==> src/rtl/uart_frame_assembler.sv <==
`default_nettype none
// ============================================================================
// Module   : uart_frame_assembler
// Purpose  : Collects an opcode byte plus NUM_OPERANDS operands of DATA_BYTES
//            bytes from a UART byte stream and presents the completed frame
//            on registered outputs with a valid/ready handshake. Drops partial
//            frames on inter-byte timeout and flags bytes that arrive while a
//            frame is still unconsumed.
// Revision : 1.0 - initial release
// ============================================================================
module uart_frame_assembler #(
  parameter int DATA_BYTES     = 1,
  parameter int NUM_OPERANDS   = 2,
  parameter int TIMEOUT_CYCLES = 50000
) (
  input  logic                                 clk,
  input  logic                                 reset_n,
  input  logic                                 rx_data_ready,
  input  logic [7:0]                           rx_data,
  input  logic                                 frame_ready,
  output logic                                 frame_valid,
  output logic [7:0]                           operation,
  output logic [NUM_OPERANDS*DATA_BYTES*8-1:0] operands,
  output logic                                 busy,
  output logic                                 frame_error,
  output logic [1:0]                           err_code
);

  localparam int OB        = DATA_BYTES * 8;
  localparam int OPW       = NUM_OPERANDS * OB;
  localparam int FRAME_LEN = 1 + NUM_OPERANDS * DATA_BYTES;
  localparam int CNT_W     = $clog2(FRAME_LEN);
  localparam int TO_W      = $clog2(TIMEOUT_CYCLES);

  localparam logic [CNT_W-1:0] LAST_BYTE = CNT_W'(FRAME_LEN - 1);
  localparam logic [TO_W-1:0]  TO_LAST   = TO_W'(TIMEOUT_CYCLES - 1);
  localparam logic [1:0]       ERR_TIMEOUT = 2'b01;
  localparam logic [1:0]       ERR_OVERRUN = 2'b10;

  typedef enum logic [1:0] {
    IDLE    = 2'd0,
    COLLECT = 2'd1,
    HOLD    = 2'd2
  } state_t;

  state_t           r_state;
  state_t           w_state_next;
  logic [CNT_W-1:0] r_byte_cnt;
  logic [TO_W-1:0]  r_to_cnt;
  // Staging holds every byte of the frame except the last one; the last
  // byte is taken straight from rx_data on the completion edge.
  logic [OPW-1:0]   r_staging;
  logic [OPW+7:0]   w_shift;
  logic [OPW-1:0]   w_operands;

  logic w_start;
  logic w_collect;
  logic w_complete;
  logic w_timeout;
  logic w_overrun;
  logic w_consume;

  // Full frame image: opcode in the top byte, operand bytes in arrival order.
  assign w_shift = {r_staging, rx_data};

  // Operand 0 arrives first (highest in w_shift) but lives in the lowest slice.
  for (genvar k = 0; k < NUM_OPERANDS; k++) begin : g_operands
    assign w_operands[k*OB +: OB] = w_shift[OPW-1-k*OB -: OB];
  end

  // State register.
  always_ff @(posedge clk or negedge reset_n) begin
    if (!reset_n) r_state <= IDLE;
    else          r_state <= w_state_next;
  end

  // Next-state decode and per-cycle event flags.
  always_comb begin
    w_state_next = r_state;
    w_start      = 1'b0;
    w_collect    = 1'b0;
    w_complete   = 1'b0;
    w_timeout    = 1'b0;
    w_overrun    = 1'b0;
    w_consume    = 1'b0;
    case (r_state)
      IDLE: begin
        if (rx_data_ready) begin
          w_start      = 1'b1;
          w_state_next = COLLECT;
        end
      end
      COLLECT: begin
        if (rx_data_ready) begin
          if (r_byte_cnt == LAST_BYTE) begin
            w_complete   = 1'b1;
            w_state_next = HOLD;
          end else begin
            w_collect = 1'b1;
          end
        end else if (r_to_cnt == TO_LAST) begin
          w_timeout    = 1'b1;
          w_state_next = IDLE;
        end
      end
      HOLD: begin
        if (frame_ready) begin
          w_consume = 1'b1;
          if (rx_data_ready) begin
            w_start      = 1'b1;
            w_state_next = COLLECT;
          end else begin
            w_state_next = IDLE;
          end
        end else if (rx_data_ready) begin
          w_overrun = 1'b1;
        end
      end
      default: w_state_next = IDLE;
    endcase
  end

  // Byte staging, byte counter and inter-byte timeout counter.
  always_ff @(posedge clk or negedge reset_n) begin
    if (!reset_n) begin
      r_staging  <= '0;
      r_byte_cnt <= '0;
      r_to_cnt   <= '0;
    end else begin
      if (w_start || w_collect) r_staging <= w_shift[OPW-1:0];
      else if (w_timeout)       r_staging <= '0;

      if (w_start)                      r_byte_cnt <= CNT_W'(1);
      else if (w_collect)               r_byte_cnt <= r_byte_cnt + CNT_W'(1);
      else if (w_complete || w_timeout) r_byte_cnt <= '0;

      // Counts strobe-free cycles inside a frame; any byte or exit clears it.
      if (r_state == COLLECT && !rx_data_ready && !w_timeout)
        r_to_cnt <= r_to_cnt + TO_W'(1);
      else
        r_to_cnt <= '0;
    end
  end

  // Output frame registers and handshake flag.
  always_ff @(posedge clk or negedge reset_n) begin
    if (!reset_n) begin
      frame_valid <= 1'b0;
      operation   <= '0;
      operands    <= '0;
    end else begin
      if (w_complete) begin
        frame_valid <= 1'b1;
        operation   <= w_shift[OPW+7:OPW];
        operands    <= w_operands;
      end else if (w_consume) begin
        frame_valid <= 1'b0;
      end
    end
  end

  // Error pulse, sticky error cause and busy flag.
  always_ff @(posedge clk or negedge reset_n) begin
    if (!reset_n) begin
      frame_error <= 1'b0;
      err_code    <= 2'b00;
      busy        <= 1'b0;
    end else begin
      frame_error <= w_timeout || w_overrun;
      if (w_timeout)      err_code <= ERR_TIMEOUT;
      else if (w_overrun) err_code <= ERR_OVERRUN;
      busy <= (w_state_next == COLLECT);
    end
  end

endmodule
`default_nettype wire

==> config.mk <==
export PLATFORM = asap7
export DESIGN_NAME = uart_frame_assembler
export DESIGN_NICKNAME = d
export VERILOG_FILES = /design/src/rtl/uart_frame_assembler.sv
export SDC_FILE = /design/constraint.sdc
export NUM_CORES = 1
export LEC_CHECK = 0
export BUFFER_PORTS_ARGS = -buffer_cell BUFx3_ASAP7_75t_R
export CAP_MARGIN = 20
export CORE_MARGIN = 1.5
export CORE_UTILIZATION = 60
export CORNER = BC
export CTS_BUF_LIST = BUFx4_ASAP7_75t_R
export DETAILED_ROUTE_END_ITERATION = 12
export PLACE_DENSITY = 0.83
export SETUP_SLACK_MARGIN = 50.0
export SYNTH_ARGS = -nofsm -noshare
export SYNTH_HDL_FRONTEND = slang
export SYNTH_SLANG_ARGS = --single-unit
==> constraint.sdc <==
# times in ps, capacitances in fF
create_clock -name clk -period 250 [get_ports clk]
set_input_delay 12.5 -clock clk [delete_from_list [all_inputs] [get_ports clk]]
set_output_delay 12.5 -clock clk [all_outputs]
set_load 0.5 [all_outputs]
==> impl_metrics.py, run 1 <==
metrics = {
    "placement": {
        "dp_slack_ps": 33.3,
        "dp_hpwl_um": 539,
        "io_buffers": 40,
        "place_congestion": 0.547,
    },
    "route": {
        "totalWireLength_um": 793,
        "dr_wl_m3_um": 400,
        "detail-route-antenna-nets": 0,
        "wl_m2_um": 281,
        "dr.pass1.iters": 3,
        "wl_m4_um": 87,
        "routedWlPerCell_um": 1.64,
        "num_vias": 3069,
        "viasPerCell": 6.35,
        "drt_iter0_drc": 77,
        "drc": 0,
    },
    "logic_synthesis": {
        "synth-seq-cells": 64,
        "synth.yosys.seq_area_share_pct": 56.9,
        "synth.distinct_cells": 24,
        "ys_warn_count": 1,
        "synth_area_um2": 42.6,
        "ys_top_cells_by_area": "DFFASRHQNx1, NAND2x1, AO21x1",
        "netlist_instances": 276,
        "yosysTopAreaCell": "DFFASRHQNx1",
        "synth.top_cell.area_share_pct": 56.9,
        "syn_area_per_cell_um2": 0.155,
    },
    "final_layout": {
        "final_cell_mix": "DFFASRHQNx1, TIEHIx1, BUFx3, INVx1, NAND2x1",
        "seq_area_um2": 24.3,
        "area_growth_pct": 27.8,
        "drive_gt1_share_pct": 33.3,
        "multi_input_area_um2": 15.9,
        "n_fill_cell": 326,
        "fin_util_pct": 80.4,
        "antenna_cells": 0,
        "nNetsFinal": 430,
    },
    "run": {
        "drv_cap": 0,
    },
    "power": {
        "irDropWorstVdd_mv": 6.52,
        "power.density_nw_per_um2": 25200,
        "p_leak_nw": 26.1,
        "total_power_mw": 1.37,
    },
    "global_route": {
        "grt_pass1_vias": 2725,
        "grt.total_usage_pct": 7.47,
        "grt-ovfl-total": 0,
        "grt_pass1_wl_mm": 1.31,
        "grt_max_degree": 65,
    },
    "clock_tree": {
        "cts_buffers": 9,
        "clkTransAtPathRegs_ps": 16,
        "cts_tree": "done",
        "cts_max_path_buffers": 2,
        "htreeDepth": 3,
        "clk_latency_ps": 45,
        "cts.sinks": 64,
        "clock-root-buffer": "BUFx4",
    },
    "floorplan": {
        "num_rows": 30,
        "core_um2": 67.8,
        "initial_core_util_pct": 62.9,
        "die_h_um": 11.4,
        "die_area_um2": 131,
        "die_x_um": 11.4,
        "ios": 41,
    },
    "critical_path": {
        "r2r_cells": 5,
        "r2r_slack_ps": 50,
        "endpoint": "err_code[0]$_DFFE_PN0P_",
        "crit_arrival_ps": 233,
        "cp-start-kind": "flip-flop",
        "end_kind": "flip-flop",
        "regToRegEndpoint": "err_code[0]$_DFFE_PN0P_",
        "path_max_fanout": 10,
        "worstSetupPathType": "flip-flop to flip-flop",
        "timing.rr.start": "r_state[0]$_DFF_PN0_",
        "startpoint": "r_state[0]$_DFF_PN0_",
        "crit_required_ps": 284,
    },
    "timing": {
        "skew_ps": 2.81,
        "period_needed_ps": 200,
        "hold_ws_ps": -11.8,
        "worstMarginPinSlew_ps": 173,
        "finalSetupViolations": 0,
        "fin_crit_sh_pct": 79.8,
        "final_hold_viol_count": 9,
        "rsz0062_at_grt": "true",
        "fmax_mhz": 5010,
        "setup_ws_ps": 50.4,
        "fin_setup_tns_ps": 0,
        "slew_headroom_pct": 45.8,
        "final_max_slew_viol_count": 0,
    },
    "worst_hold_path": {
        "hold_class": "input pin to async pin",
    },
    "status": {
        "failed_checks": "hold timing",
        "status": "finished, violations left",
    },
}
-- cell type report --
| cell class | count | share of cell area (%) |
|---|---|---|
| clock buffer | 11 | 2.06 |
| clock inverter | 5 | 0.535 |
| inverter | 37 | 2.97 |
| multi-input combinational | 163 | 29.2 |
| sequential | 64 | 44.5 |
| tap | 60 | 3.21 |
| tie | 64 | 5.14 |
| timing repair buffer | 79 | 12.3 |
-- synthesized netlist by cell type --
cell type,n
DFFASRHQNx1,64
INVx1,37
NAND2x1,32
AO21x1,19
AND2x2,16
OA21x2,16
AND3x1,15
NOR2x1,12
AO32x1,10
BUFx2,10
OR3x1,10
OAI22x1,8
OR2x2,8
OAI21x1,3
XOR2x2,3
AND4x1,2
AOI21x1,2
OR4x1,2
OR5x1,2
AND2x4,1
AND5x1,1
AO222x2,1
BUFx3,1
TIEHIx1,1
-- report_power, final --
group / internal [mW] / switching (mW) / total, mW
logic: 0.293 / 0.221 / 0.514
registers: 0.522 / 0.0891 / 0.611
clock network: 0.111 / 0.134 / 0.245
-- per-stage QoR --
stage,std cells,cell area [um2]
floorplan,339,45.4
global placement,431,50.2
detailed placement,431,50.2
CTS,475,53.7
global route,483,54.5
finish,483,54.5
-- routing by layer --
metal / vias up / part of all wire [%] / GRT usage, %
M1: 1134 / - / -
M2: 1663 / 35 / 17.1
M3: 234 / 50 / 14.5
M4: 36 / 11 / 2.45
M5: 2 / 3.0 / 2.65
M6: 0 / 0 / 0
M7: - / 0 / 0
-- registers in the layout, indices dropped and copies added (netlist names) --
register / flops
operands: 16
frame_valid: 1
operation: 8
err_code: 2
r_state: 2
r_byte_cnt: 2
frame_error: 1
r_to_cnt: 16
r_staging: 16
-- critical path, cell delays in order, from the launching register on --
cell and delay [ps]:
DFFASRHQNx1 60, INVx1 19, AND2x2 20, AND5x1 33
AND2x2 36, AO21x1 17
-- how the worst min path moves through the flow --
| stage | depth (start not counted) | start | end | slack [ps] |
|---|---|---|---|---|
| 4_1_cts | 2 | reset_n | operation[6]$_DFFE_PN0P_ | 0.09 |
| 3_5_place_dp | 2 | rx_data[6] | r_staging[6]$_DFFE_PN0P_ | 29 |
| 5_1_grt | 4 | rx_data[3] | operands[11]$_DFFE_PN0P_ | 1 |
| 3_3_place_gp | 2 | rx_data[7] | r_staging[7]$_DFFE_PN0P_ | 29 |
| 6_report | 2 | reset_n | operation[6]$_DFFE_PN0P_ | -12 |
| 2_1_floorplan | 0 | reset_n | err_code[0]$_DFFE_PN0P_ | -4 |
-- cell families (layout without fill, tap and decap cells) --
kind of cell | count (synthesis) | count (layout) | share of synthesized area [%]
DFF | 64 | 64 | 56.9
and+or+nand+nor | 101 | 101 | 21.2
other | 1 | 64 | 0.103
AOI/OAI and AO/OA | 59 | 59 | 15.0
xor gates and xnor gates | 3 | 3 | 1.13
buffers and inverters | 48 | 132 | 5.71
-- timing repair --
item                       4_1_cts  5_1_grt
pin swaps                        3        3
resized for setup                1        0
setup endpoints to repair       11       18
hold buffers                    21        0
setup buffers                    7        8
hold endpoints to repair        86        0
Power figures use the tool's default switching activity.
==> run 2, diff against run 1 <==
==> constraint.sdc (replaced) <==
# times in ps, capacitances in fF
create_clock -name clk -period 200 [get_ports clk]
set_input_delay 10 -clock clk [delete_from_list [all_inputs] [get_ports clk]]
set_output_delay 10 -clock clk [all_outputs]
set_load 0.5 [all_outputs]
==> run 2 against run 1 <==
Compared with the run above: the flow now finishes without violations; clock power rose by 33%; sequential cell count is the same; fmax is 2.2% higher; die area unchanged; cell area increased by 9.6%; via count is 7.9% higher; critical path type unchanged; first-iteration DRC count increased by 18%; routed wire length rose by 24%; hold slack better by 13 ps; register-to-register slack lost 46 ps; combinational power is 53% higher.
==> impl_metrics.py, run 2 (synthesis results as in run 1) <==
metrics = {
    "status": {
        "status": "complete, no violations",
    },
    "route": {
        "num_vias": 3312,
        "viasPerCell": 6.43,
        "detail-route-antenna-nets": 0,
        "topRoutingLayerUsed": "M5",
        "wl_m2_um": 329,
        "totalWireLength_um": 986,
        "dr_wl_m3_um": 516,
        "drc": 0,
        "dr.pass1.iters": 3,
        "routedWlPerCell_um": 1.91,
        "wl_m4_um": 118,
        "drt_iter0_drc": 91,
    },
    "power": {
        "irDropWorstVdd_mv": 8.44,
        "total_power_mw": 1.87,
        "combPwrFrac_pct": 42.2,
        "power.density_nw_per_um2": 31300,
        "p_leak_nw": 32.8,
        "pwr-share-seq_pct": 40.4,
        "p_sw_share_pct": 32.9,
        "p_sw_mw": 0.614,
        "power.internal_mw": 1.25,
        "clkPwrFrac_pct": 17.4,
    },
    "timing": {
        "finalSetupViolations": 0,
        "final_hold_viol_count": 0,
        "worstMarginPinSlew_ps": 163,
        "skew_ps": 2.53,
        "fmax_mhz": 5120,
        "fin_crit_sh_pct": 97.7,
        "slew_headroom_pct": 49.0,
        "hold_ws_ps": 0.979,
        "rsz0062_at_grt": "true",
        "final_max_slew_viol_count": 0,
        "period_needed_ps": 195,
    },
    "final_layout": {
        "final_cell_mix": "BUFx3, DFFASRHQNx1, TIEHIx1, INVx1, NAND2x1",
        "nNetsFinal": 462,
        "area_growth_pct": 40.0,
        "mostFrequentLayoutCell": "BUFx3",
        "largest_registers": "operands: 16 flops, r_staging: 16 flops, r_to_cnt: 16 flops",
        "antenna_cells": 0,
        "drive_gt1_share_pct": 40.2,
    },
    "clock_tree": {
        "clkTransAtPathRegs_ps": 15,
        "clock-root-buffer": "BUFx4",
        "htreeDepth": 3,
        "cts.sinks": 64,
        "cts_max_path_buffers": 2,
        "cts_buffers": 9,
        "clk_latency_ps": 46,
        "cts_tree": "done",
    },
    "placement": {
        "place_congestion": 0.566,
        "dp_hpwl_um": 563,
        "io_buffers": 40,
    },
    "global_route": {
        "grt_pass1_vias": 3046,
        "grt_pass1_wl_mm": 1.52,
        "grt-ovfl-total": 0,
        "grt.total_usage_pct": 8.85,
        "grt_max_degree": 65,
    },
    "floorplan": {
        "ios": 41,
        "die_area_um2": 131,
        "die_x_um": 11.4,
        "die_h_um": 11.4,
        "core_um2": 67.8,
        "num_rows": 30,
        "initial_core_util_pct": 62.9,
    },
    "critical_path": {
        "path_max_fanout": 4,
        "crit_arrival_ps": 228,
        "crit_family": "simple AND/OR/NAND/NOR gates",
        "cp-start-kind": "flip-flop",
        "crit_path_max_incr_delay_ps": 44,
        "r2r_slack_ps": 5,
        "worstSetupPathType": "flip-flop to flip-flop",
        "end_kind": "flip-flop",
        "critPathSlowestCell": "DFFASRHQNx1",
        "startpoint": "r_to_cnt[3]$_DFF_PN0_",
        "crit_required_ps": 232,
        "path_buf_inv": 0,
        "timing.rr.start": "r_to_cnt[3]$_DFF_PN0_",
        "cp_cell_sequence": "OR5x1 > OR4x1 > OR3x1 > XOR2x2 > AND2x4",
    },
    "run": {
        "drv_cap": 0,
    },
    "worst_hold_path": {
        "hold_class": "input pin to async pin",
    },
}
-- run 2: final timing paths --
check | end | cells after the start
setup / recovery | r_to_cnt[15]$_DFF_PN0_ | 5
hold / removal | r_to_cnt[1]$_DFF_PN0_ | 3
setup reg to reg | r_to_cnt[15]$_DFF_PN0_ | 5
hold reg to reg | frame_valid$_DFFE_PN0P_ | 1
max in group asynchronous | operands[4]$_DFFE_PN0P_ | 3
min in group clk | r_staging[5]$_DFFE_PN0P_ | 4
-- run 2: cell type report --
type	count	area [um2]
clock buffers	12	1.22
clock inverters	4	0.262
fillers	240	8.09
inverters	37	1.63
multi-input cells	164	17.4
flip-flops and latches	64	24.3
well taps	60	1.75
tie cells	64	2.80
repair buffers	110	10.4
-- run 2: stage by stage --
step	setup slack (ps)	instance area, um2	instances	util, %	setup TNS (ps)
after floorplan	-9.97	45.9	339	-	-9.97
after global placement	7.49	51.7	446	76.3	0
after detailed placement	5.23	51.7	446	76.3	0
after CTS	7.68	58.5	509	86.3	0
after global routing	0.567	59.7	515	88.1	0
final	4.68	59.7	515	88.1	0
-- run 2: power by group through the flow --
| stage | sequential, mW | combinational, mW | clock (mW) |
|---|---|---|---|
| 3_3_place_gp | 0.765 | 0.639 | 0 |
| 2_1_floorplan | 0.761 | 0.420 | 0 |
| 4_1_cts | 0.751 | 0.748 | 0.320 |
| 3_5_place_dp | 0.769 | 0.646 | 0 |
| 5_1_grt | 0.762 | 0.823 | 0.337 |
| 6_report | 0.755 | 0.788 | 0.325 |
-- run 2: tightest hold or removal path, stage by stage --
cell	delay, ps
BUFx2	10
BUFx2	12
BUFx3	44
-- run 2: timing repair --
action                                 CTS  global route
gates resized for setup                 29            14
pin swaps                               22            13
gates cloned                             5             1
setup endpoints to repair               65            65
setup buffers                           22             4
endpoints found under the hold margin   88             8
hold buffers                            20             1
-- run 2: routing by layer --
metal,up-vias,GRT usage [%]
M1,1199,-
M2,1783,19.7
M3,296,18.5
M4,34,2.51
M5,0,2.50
M6,0,0
M7,-,0
==> run 3, diff against run 2 <==
--- a/config.mk
+++ b/config.mk
@@ -13,7 +13,6 @@
 export CTS_BUF_LIST = BUFx4_ASAP7_75t_R
 export DETAILED_ROUTE_END_ITERATION = 12
 export PLACE_DENSITY = 0.83
-export SETUP_SLACK_MARGIN = 50.0
 export SYNTH_ARGS = -nofsm -noshare
 export SYNTH_HDL_FRONTEND = slang
 export SYNTH_SLANG_ARGS = --single-unit
==> run 3 against run 2 <==
Compared with the run above: first-iteration DRC count fell by 21%; critical path type unchanged; largest power group is now registers; combinational power fell by 15%; fmax barely moved; via count shrank 9.0%; largest cell class unchanged; critical endpoint unchanged.
==> impl_metrics.py, run 3 (synthesis results as in run 1) <==
metrics = {
    "route": {
        "drc": 0,
        "drt_iter0_drc": 72,
        "totalWireLength_um": 781,
        "num_vias": 3013,
        "detail-route-antenna-nets": 0,
        "viasPerCell": 6.16,
        "dr.pass1.iters": 3,
        "routedWlPerCell_um": 1.60,
    },
    "floorplan": {
        "die_area_um2": 131,
        "die_h_um": 11.4,
        "core_um2": 67.8,
        "die_x_um": 11.4,
        "initial_core_util_pct": 62.9,
        "ios": 41,
        "num_rows": 30,
    },
    "critical_path": {
        "cp-start-kind": "flip-flop",
        "end_kind": "flip-flop",
        "critPathSlowestCell": "DFFASRHQNx1",
        "crit_required_ps": 232,
        "worstSetupPathType": "flip-flop to flip-flop",
        "path_buf_inv": 0,
        "crit_path_max_incr_delay_ps": 50,
        "crit_arrival_ps": 227,
        "path_max_fanout": 4,
        "cp_cell_sequence": "OR5x1 > OR4x1 > OR3x1 > XOR2x2 > AND2x4",
        "crit_family": "simple AND/OR/NAND/NOR gates",
    },
    "run": {
        "drv_cap": 0,
    },
    "timing": {
        "period_needed_ps": 195,
        "skew_ps": 3.17,
        "final_hold_viol_count": 0,
        "fin_crit_sh_pct": 97.7,
        "rsz0062_at_grt": "false",
        "finalSetupViolations": 0,
        "fin_setup_tns_ps": 0,
        "final_max_slew_viol_count": 0,
        "slew_headroom_pct": 54.3,
        "worstMarginPinSlew_ps": 146,
        "fmax_mhz": 5120,
    },
    "placement": {
        "placed_cell_area_um2": 51.7,
        "place_congestion": 0.534,
        "dp_hpwl_um": 546,
        "io_buffers": 40,
    },
    "clock_tree": {
        "clk_latency_ps": 45,
        "cts_max_path_buffers": 2,
        "cts.sinks": 64,
        "cts_tree": "done",
        "cts_buffers": 9,
        "clkTransAtPathRegs_ps": 16,
        "clock-root-buffer": "BUFx4",
        "htreeDepth": 3,
    },
    "final_layout": {
        "nNetsFinal": 436,
        "largest_registers": "operands: 16 flops, r_staging: 16 flops, r_to_cnt: 16 flops",
        "n_fill_cell": 317,
        "antenna_cells": 0,
        "drive_gt1_share_pct": 34.3,
        "area_growth_pct": 29.4,
        "design_area_um2": 55.2,
        "final_cell_mix": "DFFASRHQNx1, TIEHIx1, BUFx3, INVx1, NAND2x1",
    },
    "power": {
        "power.density_nw_per_um2": 31500,
        "irDropWorstVdd_mv": 7.86,
        "p_leak_nw": 26.6,
        "total_power_mw": 1.74,
    },
    "global_route": {
        "grt-ovfl-total": 0,
        "grt_pass1_vias": 2786,
        "grt_max_degree": 65,
        "grt_pass1_wl_mm": 1.30,
        "grt.total_usage_pct": 7.37,
    },
    "worst_hold_path": {
        "hold_class": "input pin to flip-flop",
    },
    "status": {
        "status": "complete, no violations",
    },
}
run 3: changes by cell type in the layout (fill, tap and decap cells not counted), sizes merged:
cell	before	now
BUF	122	95
INV	41	43
NAND2	33	32
run 3: final timing paths:
kind                                            end               startpoint  cells past startpoint  slack [ps]
setup / recovery             r_to_cnt[15]$_DFF_PN0_    r_to_cnt[0]$_DFF_PN0_                      5           5
hold / removal             operands[12]$_DFFE_PN0P_               rx_data[4]                      4         0.6
setup reg to reg             r_to_cnt[15]$_DFF_PN0_    r_to_cnt[0]$_DFF_PN0_                      5           5
hold reg to reg             frame_valid$_DFFE_PN0P_  frame_valid$_DFFE_PN0P_                      1          40
max in group asynchronous    r_to_cnt[11]$_DFF_PN0_                  reset_n                      3         156
min in group asynchronous  operation[7]$_DFFE_PN0P_                  reset_n                      3           7
run 3: final cells by class:
type                    count  area [um2]  share of cell area, %
inverters                  37        1.62                   2.93
repair buffers             85        7.33                   13.3
flip-flops and latches     64        24.3                   44.0
tie cells                  64        2.80                   5.07
well taps                  60        1.75                   3.17
multi-input cells         163        16.0                   28.9
clock inverters             6       0.437                  0.793
clock buffers              10        1.02                   1.85
run 3: repair_timing:
action                                 CTS  global route
setup endpoints to repair                0             4
hold buffers                            22             1
endpoints found under the hold margin   88             1
setup buffers                            0             3
resized for setup                        0             1
run 3: stage by stage:
stage	utilization (%)	hold slack, ps	setup slack [ps]	cells
CTS	80.8	0.111	2.97	485
floorplan	-	-6.90	-10.4	339
global route	81.4	0.107	0.621	489
global placement	76.3	26.3	7.16	447
finish	81.4	0.568	4.57	489
detailed placement	76.3	26.4	5.47	447
run 3: worst min-delay path, stage by stage:
cell,delay [ps]
BUFx2,10
BUFx3,12
AND2x2,14
AO21x1,12
run 3: power by group:
part	switching (mW)	total [mW]	internal [mW]
clock	0.182	0.316	0.133
combinational	0.283	0.666	0.383
sequential	0.104	0.756	0.652
total	0.569	1.74	1.17
run 3: metal layers:
metal / vias to the layer above / GRT usage, % / wire, um
M6: 0 / 0 / 0
M5: 0 / 2.40 / 20
M3: 198 / 14.0 / 376
M1: 1146 / - / -
M4: 29 / 2.30 / 93
M2: 1640 / 17.7 / 292
M7: - / 0 / 0
